$ cat config.mk
export PLATFORM = ihp-sg13g2
export DESIGN_NAME = mux_32bits_flat
export DESIGN_NICKNAME = d
export VERILOG_FILES = /design/src/rtl/mux_32bits_if.sv /design/src/rtl/mux_32bits.sv /design/src/flat_wrapper.sv
export SDC_FILE = /design/constraint.sdc
export NUM_CORES = 1
export LEC_CHECK = 0
export BUFFER_PORTS_ARGS = -buffer_cell sg13g2_buf_2
export CAP_MARGIN = 25
export CORE_ASPECT_RATIO = 0.9
export CORE_MARGIN = 25
export CORE_UTILIZATION = 48
export DETAILED_ROUTE_END_ITERATION = 10
export HOLD_SLACK_MARGIN = 0.15
export PLACE_DENSITY = 0.9
export RECOVER_POWER = 100
export SLEW_MARGIN = 20
export SYNTH_ARGS = -nofsm -noshare
export SYNTH_HDL_FRONTEND = slang
export SYNTH_SLANG_ARGS = --single-unit
$ cat constraint.sdc
create_clock -name clk -period 1.1 [get_ports clk]
set_clock_uncertainty 0.2 [all_clocks]
set_input_delay 0.055 -clock clk [delete_from_list [all_inputs] [get_ports clk]]
set_output_delay 0.055 -clock clk [all_outputs]
set_load 0.01 [all_outputs]
$ cat src/rtl/mux_32bits_if.sv
// Bus bundle for the 2:1 datapath word selector: operands, select and
// hold in; combinational word plus registered copy and flags out.
interface mux_32bits_if #(
    parameter int WIDTH = 32
);
    logic [WIDTH-1:0] in_0;
    logic [WIDTH-1:0] in_1;
    logic             select_line;
    logic             hold;
    logic [WIDTH-1:0] out;
    logic [WIDTH-1:0] out_q;
    logic             out_valid;
    logic             sel_changed;

    modport master (
        output in_0, in_1, select_line, hold,
        input  out, out_q, out_valid, sel_changed
    );

    modport slave (
        input  in_0, in_1, select_line, hold,
        output out, out_q, out_valid, sel_changed
    );
endinterface

$ cat src/rtl/mux_32bits.sv
// 2:1 word selector for the MIPS datapath: zero-latency combinational output
// plus a holdable registered copy with valid and select-change flags.
module mux_32bits #(
    parameter int               WIDTH       = 32,
    parameter logic [WIDTH-1:0] RESET_VALUE = '0
) (
    input  logic         clk,
    input  logic         rst_n,
    mux_32bits_if.slave  bus
);
    logic sel_q;

    // Conditional operator keeps an unknown select visible as X in simulation.
    assign bus.out = bus.select_line ? bus.in_1 : bus.in_0;

    always_ff @(posedge clk) begin
        if (!rst_n) begin
            bus.out_q       <= RESET_VALUE;
            bus.out_valid   <= 1'b0;
            bus.sel_changed <= 1'b0;
            sel_q           <= 1'b0;
        end else if (!bus.hold) begin
            bus.out_q       <= bus.out;
            bus.out_valid   <= 1'b1;
            bus.sel_changed <= (bus.select_line != sel_q);
            sel_q           <= bus.select_line;
        end else begin
            // Held cycles freeze the data path but never report a select change.
            bus.sel_changed <= 1'b0;
        end
    end
endmodule

$ cat src/flat_wrapper.sv
// flat-port wrapper written by rule: the top's interface ports become plain ports
module mux_32bits_flat 
#(
    parameter int               WIDTH       = 32,
    parameter logic [WIDTH-1:0] RESET_VALUE = '0
)
  (clk, rst_n, bus_in_0, bus_in_1, bus_select_line, bus_hold, bus_out, bus_out_q, bus_out_valid, bus_sel_changed);
  mux_32bits_if #(.WIDTH(WIDTH)) bus_i ();
  input  logic clk;
  input  logic rst_n;
  input wire logic [$bits(bus_i.in_0)-1:0] bus_in_0;
  input wire logic [$bits(bus_i.in_1)-1:0] bus_in_1;
  input wire logic [$bits(bus_i.select_line)-1:0] bus_select_line;
  input wire logic [$bits(bus_i.hold)-1:0] bus_hold;
  output wire logic [$bits(bus_i.out)-1:0] bus_out;
  output wire logic [$bits(bus_i.out_q)-1:0] bus_out_q;
  output wire logic [$bits(bus_i.out_valid)-1:0] bus_out_valid;
  output wire logic [$bits(bus_i.sel_changed)-1:0] bus_sel_changed;
  assign bus_i.in_0 = bus_in_0;
  assign bus_i.in_1 = bus_in_1;
  assign bus_i.select_line = bus_select_line;
  assign bus_i.hold = bus_hold;
  assign bus_out = bus_i.out;
  assign bus_out_q = bus_i.out_q;
  assign bus_out_valid = bus_i.out_valid;
  assign bus_sel_changed = bus_i.sel_changed;
  mux_32bits #(.WIDTH(WIDTH), .RESET_VALUE(RESET_VALUE)) u_core (.clk(clk), .rst_n(rst_n), .bus(bus_i));
endmodule
==> impl_metrics.csv, run 1 <==
group,metric,value,unit
power,peakVddDrop,0.00433,V
layout,final_util,90.3,%
setup_path,crit_arrival,0.96,ns
timing,post-route-period-util,97.5,%
synthesis,synthTopCellsByArea,"dfrbpq_1, mux2_1, nand2b_1",
setup_path,cpMaxStageDelayCell,"dlygate4sd3_1",
place,dp_slack,0.0500,ns
synthesis,yosys.area_share.simple,15.7,%
power,total_power,3.15,mW
setup_path,cp_max_fo,8,
setup_path,cpMostUsedCell,"buf_1",
setup_path,path_cells,"dlygate4sd3_1 -> buf_1 -> inv_1 -> buf_8 -> buf_1 -> nor2_1",
synthesis,synth_top_area_share,49.2,%
timing,fmax,932,MHz
synthesis,synth_comb_area_leader,"multiplexers",
layout,nNetsFinal,512,
place,port_buffers,133,
power,sw_frac_of_total,20.2,%
timing,fin_ws,0.0271,ns
layout,nFillCells,227,
layout,stdcell_area,6100,um^2
timing,finalSetupTns,0,ns
die,fp-row-count,20,
setup_path,cp.required,0.99,ns
detailed_routing,wl,13500,um
cts,post-cts-setup-buffers,0,
synthesis,yosys.cell_count.top_type,"dfrbpq_1",
global_routing,grt_max_degree,9,
synthesis,synth-compound-area-share,8.85,%
synthesis,syn_area,3480,um^2
timing,rsz0062_at_grt,"false",
cts,clkTransAtPathRegs,0.04,ns
die,die_w,140,um
synthesis,synthFlopType,"dfrbpq_1",
synthesis,yosysSeqAreaShare,49.2,%
detailed_routing,vias_per_cell,5.24,
cts,cts_sinks,35,
synthesis,yosysWarnings,1,
setup_path,crit_buf_inv,5,
place,dp_hpwl,8200,um
global_routing,grt_first_pass_wirelength,19300,um
power,clockPowerShare,19.5,%
cts,cts_buffer_depth,2,
cts,cts-root-buf,"buf_4",
global_routing,grt_overflow,0,
cts,clk_latency,0.22,ns
place,dp.cells,364,
timing,whs,0.0706,ns
power,p_sw,0.636,mW
layout,final_cells,447,
global_routing,grt_usage,9.98,%
synthesis,yosysTopAreaCell,"dfrbpq_1",
run_status,status,"complete, no violations",
cts,numCtsBuffers,9,
power,comb_power_share,22.0,%
synthesis,ys_types,17,
timing,worst_pin_slew,0.160,ns
synthesis,synth-xor-area-share,0.417,%
job,maxCapViolations,0,
power,seqPwrFrac,58.5,%
timing,setup_viol,0,
detailed_routing,wire_per_inst,30.1,um
cts,hold_buffers,69,
cts,cts_tree,"done",
die,start_util,51.6,%
place,dpl_cell_area,4920,um^2
die,n_tap_cell,0,
detailed_routing,remaining_drc_errors,0,
setup_path,critPathKind,"in -> reg",
synthesis,synth.area.mux_share,16.9,%
setup_path,cp_top_family,"buffers and inverters",
setup_path,reg2reg_slack,0.05,ns
worst_hold_path,hp-class,"in -> reg",
layout,area_delta_synth_final,75.1,%
power,p_per_area,517,nW/um^2
detailed_routing,vias,2341,
layout,drive_above_1_share,20.1,%
power,p_leak,102,nW
detailed_routing,firstDrtPassIters,4,
setup_path,max_stage_delay,0.37,ns
timing,max_slew_margin,93.6,%
timing,drv_fanout,0,
setup_path,end_kind,"flip-flop",
timing,fin_crit,1.07,ns
global_routing,grt_pass1_vias,2329,
die,die_h,131,um
power,p_int,2.52,mW
synthesis,postSynthAreaPerCell,18.6,um^2
die,dieArea,18300,um^2
layout,antennaDiodeCount,0,
timing,hold_violations,0,
setup_path,startpoint_type,"primary input",
die,coreArea,6750,um^2
timing,slew_viol_final,0,
cts,h-tree-depth,3,
global_routing,antenna_found_initial,0,
place,place.gp.congestion,0.580,
detailed_routing,ant_nets,0,
detailed_routing,drtIter0Drc,190,
synthesis,ys_ff_latch,35,
die,io_pins,134,
synthesis,syn_inst,187,
synthesis,synth_commonest_cells,"dfrbpq_1, nand2b_1, nor2_1, o21ai_1, mux2_1",
==> timing repair <==
item	CTS	global route
hold endpoints to repair	41	5
gates resized for setup	0	3
endpoints found under the setup margin	0	4
==> logic make-up after synthesis <==
logic type / count (synthesis)
other: 1
multiplexers: 32
AND/OR/NAND/NOR: 67
XOR/XNOR: 1
buffers and inverters: 17
AO/OA/AOI/OAI: 34
flip-flops: 35
==> routing by layer <==
layer	GRT usage, %	vias up	wire, um
Metal5	0	-	0
Metal4	1.24	0	891
Metal3	12.1	118	4700
Metal2	28.6	1085	7870
Metal1	-	1138	-
==> worst paths after layout <==
check                                          from                                end  cells after the start
setup reg to reg          u_core.sel_q$_SDFFE_PN0N_  u_core.bus.sel_changed$_SDFF_PP0_                      3
hold / removal                      bus_select_line  u_core.bus.out_q[26]$_SDFFE_PN0N_                      4
setup / recovery                              rst_n  u_core.bus.out_q[13]$_SDFFE_PN0N_                      6
hold reg to reg   u_core.bus.out_q[27]$_SDFFE_PN0N_  u_core.bus.out_q[27]$_SDFFE_PN0N_                      3
==> power groups by stage <==
stage / sequential [mW] / combinational, mW / clock, mW
floorplan: 1.87 / 0.275 / 0
global placement: 1.86 / 0.526 / 0
detailed placement: 1.86 / 0.538 / 0
CTS: 1.84 / 0.690 / 0.623
global route: 1.85 / 0.747 / 0.680
finish: 1.84 / 0.693 / 0.616
==> worst register-to-register path, delay by kind of cell (launching register included) <==
family / cells / stage delay, ns
buffers and inverters: 1 / 0.39
and+or+nand+nor: 1 / 0.06
DFF: 1 / 0.17
xor gates and xnor gates: 1 / 0.11
==> layout make-up <==
type                            instances  area, um^2  area share [%]
Clock inverter                          5        27.2           0.446
Clock buffer                            9         131            2.14
Tie cell                               35         254            4.17
Sequential cell                        35        1710            28.1
Timing Repair Buffer                  227        2490            40.9
Multi-Input combinational cell        134        1470            24.0
Inverter                                2        10.9           0.179
==> flip-flops by register name (all words and copies together), names as in the netlist <==
| signal | flops |
|---|---|
| u_core.bus.out_valid | 1 |
| u_core.bus.sel_changed | 1 |
| u_core.sel_q | 1 |
| u_core.bus.out_q | 32 |
==> layout by cell type, fill, tap and decap left out <==
cell           instances
dfrbpq_1              35
a21oi_1                2
nand2b_1              33
nor3_2                 1
mux2_2                 4
inv_1                  7
nand2_1                1
buf_8                  5
buf_4                 11
dlygate4sd3_1         69
nor2_1                32
buf_2                 69
xnor2_1                1
buf_1                 82
tiehi                 35
mux2_1                28
o21ai_1               32
Power figures use the tool's default switching activity.
==> inputs of run 2 (changes only) <==
--- a/config.mk
+++ b/config.mk
@@ -9,11 +9,12 @@
 export CAP_MARGIN = 25
 export CORE_ASPECT_RATIO = 0.9
 export CORE_MARGIN = 25
-export CORE_UTILIZATION = 48
+export CORE_UTILIZATION = 45
 export DETAILED_ROUTE_END_ITERATION = 10
 export HOLD_SLACK_MARGIN = 0.15
-export PLACE_DENSITY = 0.9
+export PLACE_DENSITY = 0.85
 export RECOVER_POWER = 100
+export SETUP_SLACK_MARGIN = 0.5
 export SLEW_MARGIN = 20
 export SYNTH_ARGS = -nofsm -noshare
 export SYNTH_HDL_FRONTEND = slang
==> constraint.sdc (replaced) <==
create_clock -name clk -period 1.05 [get_ports clk]
set_clock_uncertainty 0.2 [all_clocks]
set_input_delay 0.0525 -clock clk [delete_from_list [all_inputs] [get_ports clk]]
set_output_delay 0.0525 -clock clk [all_outputs]
set_load 0.01 [all_outputs]
==> impl_metrics.csv, run 2 (synthesis results as in run 1) <==
group,metric,value,unit
run_status,status,"finished, violations left",
run_status,violations,"negative hold slack",
timing,max_slew_margin,93.3,%
place,dp_slack,0.0743,ns
die,coreArea,7320,um^2
setup_path,reg2reg_slack,0.29,ns
detailed_routing,wire_per_inst,27.3,um
detailed_routing,drtIter0Drc,162,
layout,final_cell_mix,"buf_1, buf_2, dfrbpq_1, tiehi, nand2b_1",
setup_path,cp.required,0.80,ns
setup_path,critPathKind,"in -> out",
global_routing,grt_pass1_vias,2150,
detailed_routing,vias_per_cell,4.75,
timing,drv_fanout,0,
layout,regMostFlops,"u_core.bus.out_q",
timing,whs,-0.0937,ns
cts,clkTransAtPathRegs,0.04,ns
place,dp_hpwl,8570,um
layout,final_util,76.2,%
timing,worst_pin_slew,0.169,ns
setup_path,timing.rr.start,"u_core.bus.out_q[0]$_SDFFE_PN0N_",
cts,cts-root-buf,"buf_4",
timing,finalSetupTns,0,ns
setup_path,startpoint_type,"primary input",
die,die_w,143,um
timing,slew_viol_final,0,
die,io_pins,134,
place,port_buffers,133,
detailed_routing,ant_nets,0,
power,total_power,3.25,mW
die,n_tap_cell,0,
setup_path,end_kind,"primary output",
global_routing,antenna_found_initial,0,
cts,cts_buffer_depth,2,
job,maxCapViolations,0,
detailed_routing,remaining_drc_errors,0,
setup_path,crit_arrival,0.55,ns
global_routing,grt_first_pass_wirelength,15800,um
power,comb_power_share,20.1,%
setup_path,cp_max_fo,7,
layout,nNetsFinal,489,
timing,setup_viol,0,
place,place.gp.congestion,0.630,
power,clockPowerShare,20.5,%
detailed_routing,wl,11600,um
power,p_sw,0.666,mW
timing,rsz0062_at_grt,"true",
cts,numCtsBuffers,9,
power,p_leak,149,nW
layout,drive_above_1_share,23.3,%
detailed_routing,firstDrtPassIters,4,
cts,clk_latency,0.23,ns
global_routing,grt_usage,7.79,%
timing,fmax,1240,MHz
worst_hold_path,hold_depth,3,
cts,cts_sinks,35,
timing,fin_ws,0.246,ns
die,die_h,133,um
layout,layout_commonest_cell,"buf_1",
setup_path,critPathLaunch,"bus_select_line",
power,peakVddDrop,0.00422,V
setup_path,reg2reg_to,"u_core.bus.out_q[0]$_SDFFE_PN0N_",
global_routing,grt_max_degree,9,
cts,cts_tree,"done",
timing,fin_crit,0.804,ns
setup_path,crit_end,"bus_out[17]",
power,seqPwrFrac,59.4,%
layout,largest_register_ffs,32,
die,start_util,47.6,%
worst_hold_path,hp-class,"in -> reg",
worst_hold_path,hp-start,"rst_n",
die,fp-row-count,21,
timing,post-route-period-util,76.6,%
power,p_int,2.58,mW
layout,area_delta_synth_final,59.9,%
timing,hold_violations,9,
setup_path,rr_worst_depth,4,
power,p_per_area,583,nW/um^2
detailed_routing,vias,2014,
cts,h-tree-depth,3,
layout,antennaDiodeCount,0,
power,sw_frac_of_total,20.5,%
die,dieArea,19100,um^2
global_routing,grt_overflow,0,
## run 2: cell count changes in the layout (fill, tap and decap cells not counted), moves of 2 or more
cell,previous run,this run
dlygate4sd3_1,69,0
buf_16,0,6
buf_1,82,120
buf_8,5,7
a21oi_1,2,0
a21oi_2,0,2
## run 2: per-layer routing
metal / vias to the layer above / GRT usage, % / routed length [um]
Metal5: - / 0 / 0
Metal4: 0 / 0 / 172
Metal3: 41 / 12.9 / 5130
Metal2: 891 / 18.9 / 6280
Metal1: 1082 / - / -
## run 2: worst max-delay path, stage by stage
cell    delay, ns
buf_16       0.06
buf_16       0.07
buf_1        0.09
mux2_1       0.18
buf_1        0.10
## run 2: worst min-delay path by stage
stage                                              to  slack (ns)
floorplan                                 bus_out[23]       0.003
global placement    u_core.bus.out_valid$_SDFFE_PN0N_        0.08
detailed placement                      bus_out_q[25]        0.09
CTS                  u_core.bus.out_q[5]$_SDFFE_PN0N_       -0.09
global route         u_core.bus.out_q[5]$_SDFFE_PN0N_       -0.09
finish               u_core.bus.out_q[5]$_SDFFE_PN0N_       -0.09
## run 2: cell type report
class                   instances  area (um^2)
inverters                       2         10.9
repair buffers                204         1960
flip-flops and latches         35         1710
tie cells                      35          254
multi-input cells             134         1470
clock inverters                 5         27.2
clock buffers                   9          131
fillers                       354         1740
## run 2: repair_timing
action | in CTS | in global routing
resized for setup | 15 | 32
endpoints found under the setup margin | 101 | 101
hold endpoints to repair | 61 | 37
pin swaps | 1 | 0
setup buffers | 41 | 5
## run 2: power groups by stage
stage	Clock, mW	Sequential (mW)	Combinational [mW]
2_1_floorplan	0	1.96	0.308
3_3_place_gp	0	1.95	0.562
3_5_place_dp	0	1.95	0.573
4_1_cts	0.680	1.93	0.657
5_1_grt	0.738	1.93	0.713
6_report	0.665	1.93	0.653
## run 2: through the flow
step / instances / instance area, um^2 / hold slack (ns)
after floorplan: 221 / 3840 / 0.00338
after global placement: 364 / 4950 / 0.0834
after detailed placement: 364 / 4950 / 0.0946
after CTS: 419 / 5590 / -0.0941
after global routing: 424 / 5570 / -0.0934
final: 424 / 5570 / -0.0937
==> inputs of run 3 (changes only) <==
--- a/config.mk
+++ b/config.mk
@@ -5,14 +5,15 @@
 export SDC_FILE = /design/constraint.sdc
 export NUM_CORES = 1
 export LEC_CHECK = 0
+export ABC_AREA = 1
 export BUFFER_PORTS_ARGS = -buffer_cell sg13g2_buf_2
 export CAP_MARGIN = 25
 export CORE_ASPECT_RATIO = 0.9
 export CORE_MARGIN = 25
-export CORE_UTILIZATION = 45
+export CORE_UTILIZATION = 49
 export DETAILED_ROUTE_END_ITERATION = 10
 export HOLD_SLACK_MARGIN = 0.15
-export PLACE_DENSITY = 0.85
+export PLACE_DENSITY = 0.86
 export RECOVER_POWER = 100
 export SETUP_SLACK_MARGIN = 0.5
 export SLEW_MARGIN = 20
==> constraint.sdc (replaced) <==
create_clock -name clk -period 0.8 [get_ports clk]
set_clock_uncertainty 0.2 [all_clocks]
set_input_delay 0.04 -clock clk [delete_from_list [all_inputs] [get_ports clk]]
set_output_delay 0.04 -clock clk [all_outputs]
set_load 0.01 [all_outputs]
==> impl_metrics.csv, run 3 <==
group,metric,value,unit
job,maxCapViolations,0,
power,p_per_area,646,nW/um^2
setup_path,startpoint_type,"flip-flop",
setup_path,cp.required,0.71,ns
detailed_routing,firstDrtPassIters,4,
timing,hold_violations,19,
cts,cts_buffer_depth,2,
setup_path,crit_buf_inv,1,
global_routing,grt_overflow,0,
layout,stdcell_area,7890,um^2
synthesis,ys_types,17,
cts,cts-root-buf,"buf_4",
die,die_w,150,um
timing,whs,-0.122,ns
synthesis,synthFlopType,"dfrbpq_1",
timing,drv_fanout,0,
global_routing,grt_pass1_vias,2802,
detailed_routing,ant_nets,0,
layout,regMostFlops,"u_core.bus.out_q",
timing,max_slew_margin,93.5,%
setup_path,path_cells,"inv_2 -> a21oi_2 -> nor2b_2",
setup_path,cp_num_cells,3,
timing,finalSetupTns,0,ns
timing,fmax,1280,MHz
synthesis,yosys.area_share.simple,38.7,%
die,fp-row-count,23,
worst_hold_path,hp-class,"in -> reg",
place,dp.cells,471,
timing,setup_viol,0,
place,place.gp.congestion,0.561,
timing,rsz0062_at_grt,"true",
setup_path,cp_top_family,"flip-flops",
layout,final_cell_mix,"buf_2, nand2_2, buf_1",
synthesis,yosysSeqAreaShare,38.7,%
layout,drive_above_1_share,73.2,%
die,start_util,51.2,%
layout,ff_latch_area,1770,um^2
setup_path,critPathKind,"reg -> reg",
setup_path,cp_max_fo,2,
power,p_sw,1.24,mW
synthesis,yosys.cell_count.top_type,"nand2_2",
synthesis,yosysWarnings,1,
power,clockPowerShare,19.3,%
place,dp_hpwl,9850,um
layout,final_cells,538,
detailed_routing,vias_per_cell,5.55,
cts,cts_tree,"done",
detailed_routing,vias,2985,
synthesis,synthTopCellsByArea,"dfrbpq_1, nor2b_2, nand2_2",
cts,cts_sinks,35,
layout,layout_commonest_cell,"buf_2",
synthesis,syn_area,4430,um^2
setup_path,end_kind,"flip-flop",
synthesis,synth-xor-area-share,0,%
cts,clk_latency,0.23,ns
setup_path,max_stage_delay,0.22,ns
power,sw_frac_of_total,24.3,%
run_status,status,"finished, violations left",
detailed_routing,remaining_drc_errors,0,
run_status,violations,"negative hold slack",
die,die_h,140,um
layout,antennaDiodeCount,0,
synthesis,postSynthAreaPerCell,15.4,um^2
power,p_int,3.86,mW
die,dieArea,21100,um^2
worst_hold_path,hold_depth,4,
detailed_routing,wl,17800,um
synthesis,synth-compound-area-share,7.38,%
cts,numCtsBuffers,9,
die,n_tap_cell,0,
layout,multi_input_area,2280,um^2
layout,largest_register_ffs,32,
layout,nNetsFinal,601,
synthesis,synth.area.mux_share,0,%
place,dpl_cell_area,5880,um^2
cts,clkTransAtPathRegs,0.05,ns
synthesis,ys_ff_latch,35,
power,p_leak,165,nW
global_routing,grt_max_degree,9,
timing,fin_crit,0.782,ns
place,port_buffers,133,
die,coreArea,8640,um^2
setup_path,cpMaxStageDelayCell,"dfrbpq_2",
detailed_routing,wire_per_inst,33.1,um
synthesis,synth_commonest_cells,"nand2_2, nor2b_2, nand2_1, a21oi_1, dfrbpq_1",
detailed_routing,drtIter0Drc,320,
timing,slew_viol_final,0,
synthesis,synth_top_area_share,38.7,%
cts,h-tree-depth,3,
synthesis,yosysTopAreaCell,"dfrbpq_1",
global_routing,grt_first_pass_wirelength,21200,um
power,seqPwrFrac,51.2,%
layout,area_delta_synth_final,78.2,%
global_routing,grt_usage,9.45,%
timing,post-route-period-util,97.7,%
power,peakVddDrop,0.00553,V
synthesis,synth_comb_area_leader,"simple AND/OR/NAND/NOR gates",
timing,worst_pin_slew,0.163,ns
power,comb_power_share,29.4,%
global_routing,antenna_found_initial,0,
layout,nFillCells,207,
synthesis,syn_inst,288,
die,io_pins,134,
setup_path,rr_worst_depth,3,
setup_path,reg2reg_slack,0.02,ns
setup_path,crit_arrival,0.69,ns
-- run 3: cell count changes in the layout (fill, tap and decap cells not counted), sizes merged --
| cell | delta |
|---|---|
| nor2b | +64 |
| nand2b | -32 |
| o21ai | -31 |
| nor2 | -32 |
| xnor2 | -1 |
| inv | +34 |
| a21oi | +33 |
| nand2 | +97 |
| nor3 | -1 |
| mux2 | -32 |
| buf | +15 |
-- run 3: layer usage --
layer | global-route usage (%) | share of wire (%) | routed length, um
Metal5 | 0 | 0.17 | 31
Metal4 | 1.42 | 9.7 | 1730
Metal3 | 11.7 | 34 | 5980
Metal2 | 26.4 | 57 | 10100
-- run 3: final timing paths --
check	from	to
worst max-delay path	u_core.bus.out_q[24]$_SDFFE_PN0N_	u_core.bus.out_q[24]$_SDFFE_PN0N_
worst min-delay path	rst_n	u_core.bus.sel_changed$_SDFF_PP0_
worst max register to register	u_core.bus.out_q[24]$_SDFFE_PN0N_	u_core.bus.out_q[24]$_SDFFE_PN0N_
worst min register to register	u_core.sel_q$_SDFFE_PN0N_	u_core.bus.sel_changed$_SDFF_PP0_
-- run 3: metrics by stage --
stage          setup WS (ns)  total power, mW  utilization [%]
6_report              0.0184             5.10             91.3
5_1_grt              -0.0140             5.25             91.3
4_1_cts               0.0340             4.81             86.2
3_5_place_dp          -0.162             3.51             68.0
3_3_place_gp          -0.110             3.48             68.0
2_1_floorplan         0.0983             3.15                -
-- run 3: cell type report --
cell class | count | share of cell area [%]
Clock inverter | 5 | 0.345
Clock buffer | 11 | 1.84
Sequential cell | 35 | 22.5
Multi-Input combinational cell | 199 | 28.8
Timing Repair Buffer | 217 | 39.5
Inverter | 36 | 3.80
Tie cell | 35 | 3.22
-- run 3: power groups by stage --
stage          logic, mW  clock network [mW]  registers (mW)
2_1_floorplan      0.552                   0            2.60
3_3_place_gp       0.902                   0            2.58
3_5_place_dp       0.925                   0            2.58
4_1_cts             1.29               0.932            2.58
5_1_grt             1.58                1.05            2.62
6_report            1.50               0.985            2.61
-- run 3: repair_timing --
item                       in CTS  in global routing
hold endpoints to repair       64                 64
setup buffers                  40                 11
pin swaps                       6                  6
setup endpoints to repair     101                101
resized for setup             140                 45
-- run 3: cell families after synthesis --
| family | count (synthesis) |
|---|---|
| AO/OA/AOI/OAI | 36 |
| buffers and inverters | 53 |
| AND/OR/NAND/NOR | 163 |
| other | 1 |
| flip-flops | 35 |
-- run 3: worst register-to-register path: stages (launching register included) --
cell	delay, ns
dfrbpq_2	0.22
inv_2	0.05
a21oi_2	0.07
nor2b_2	0.13
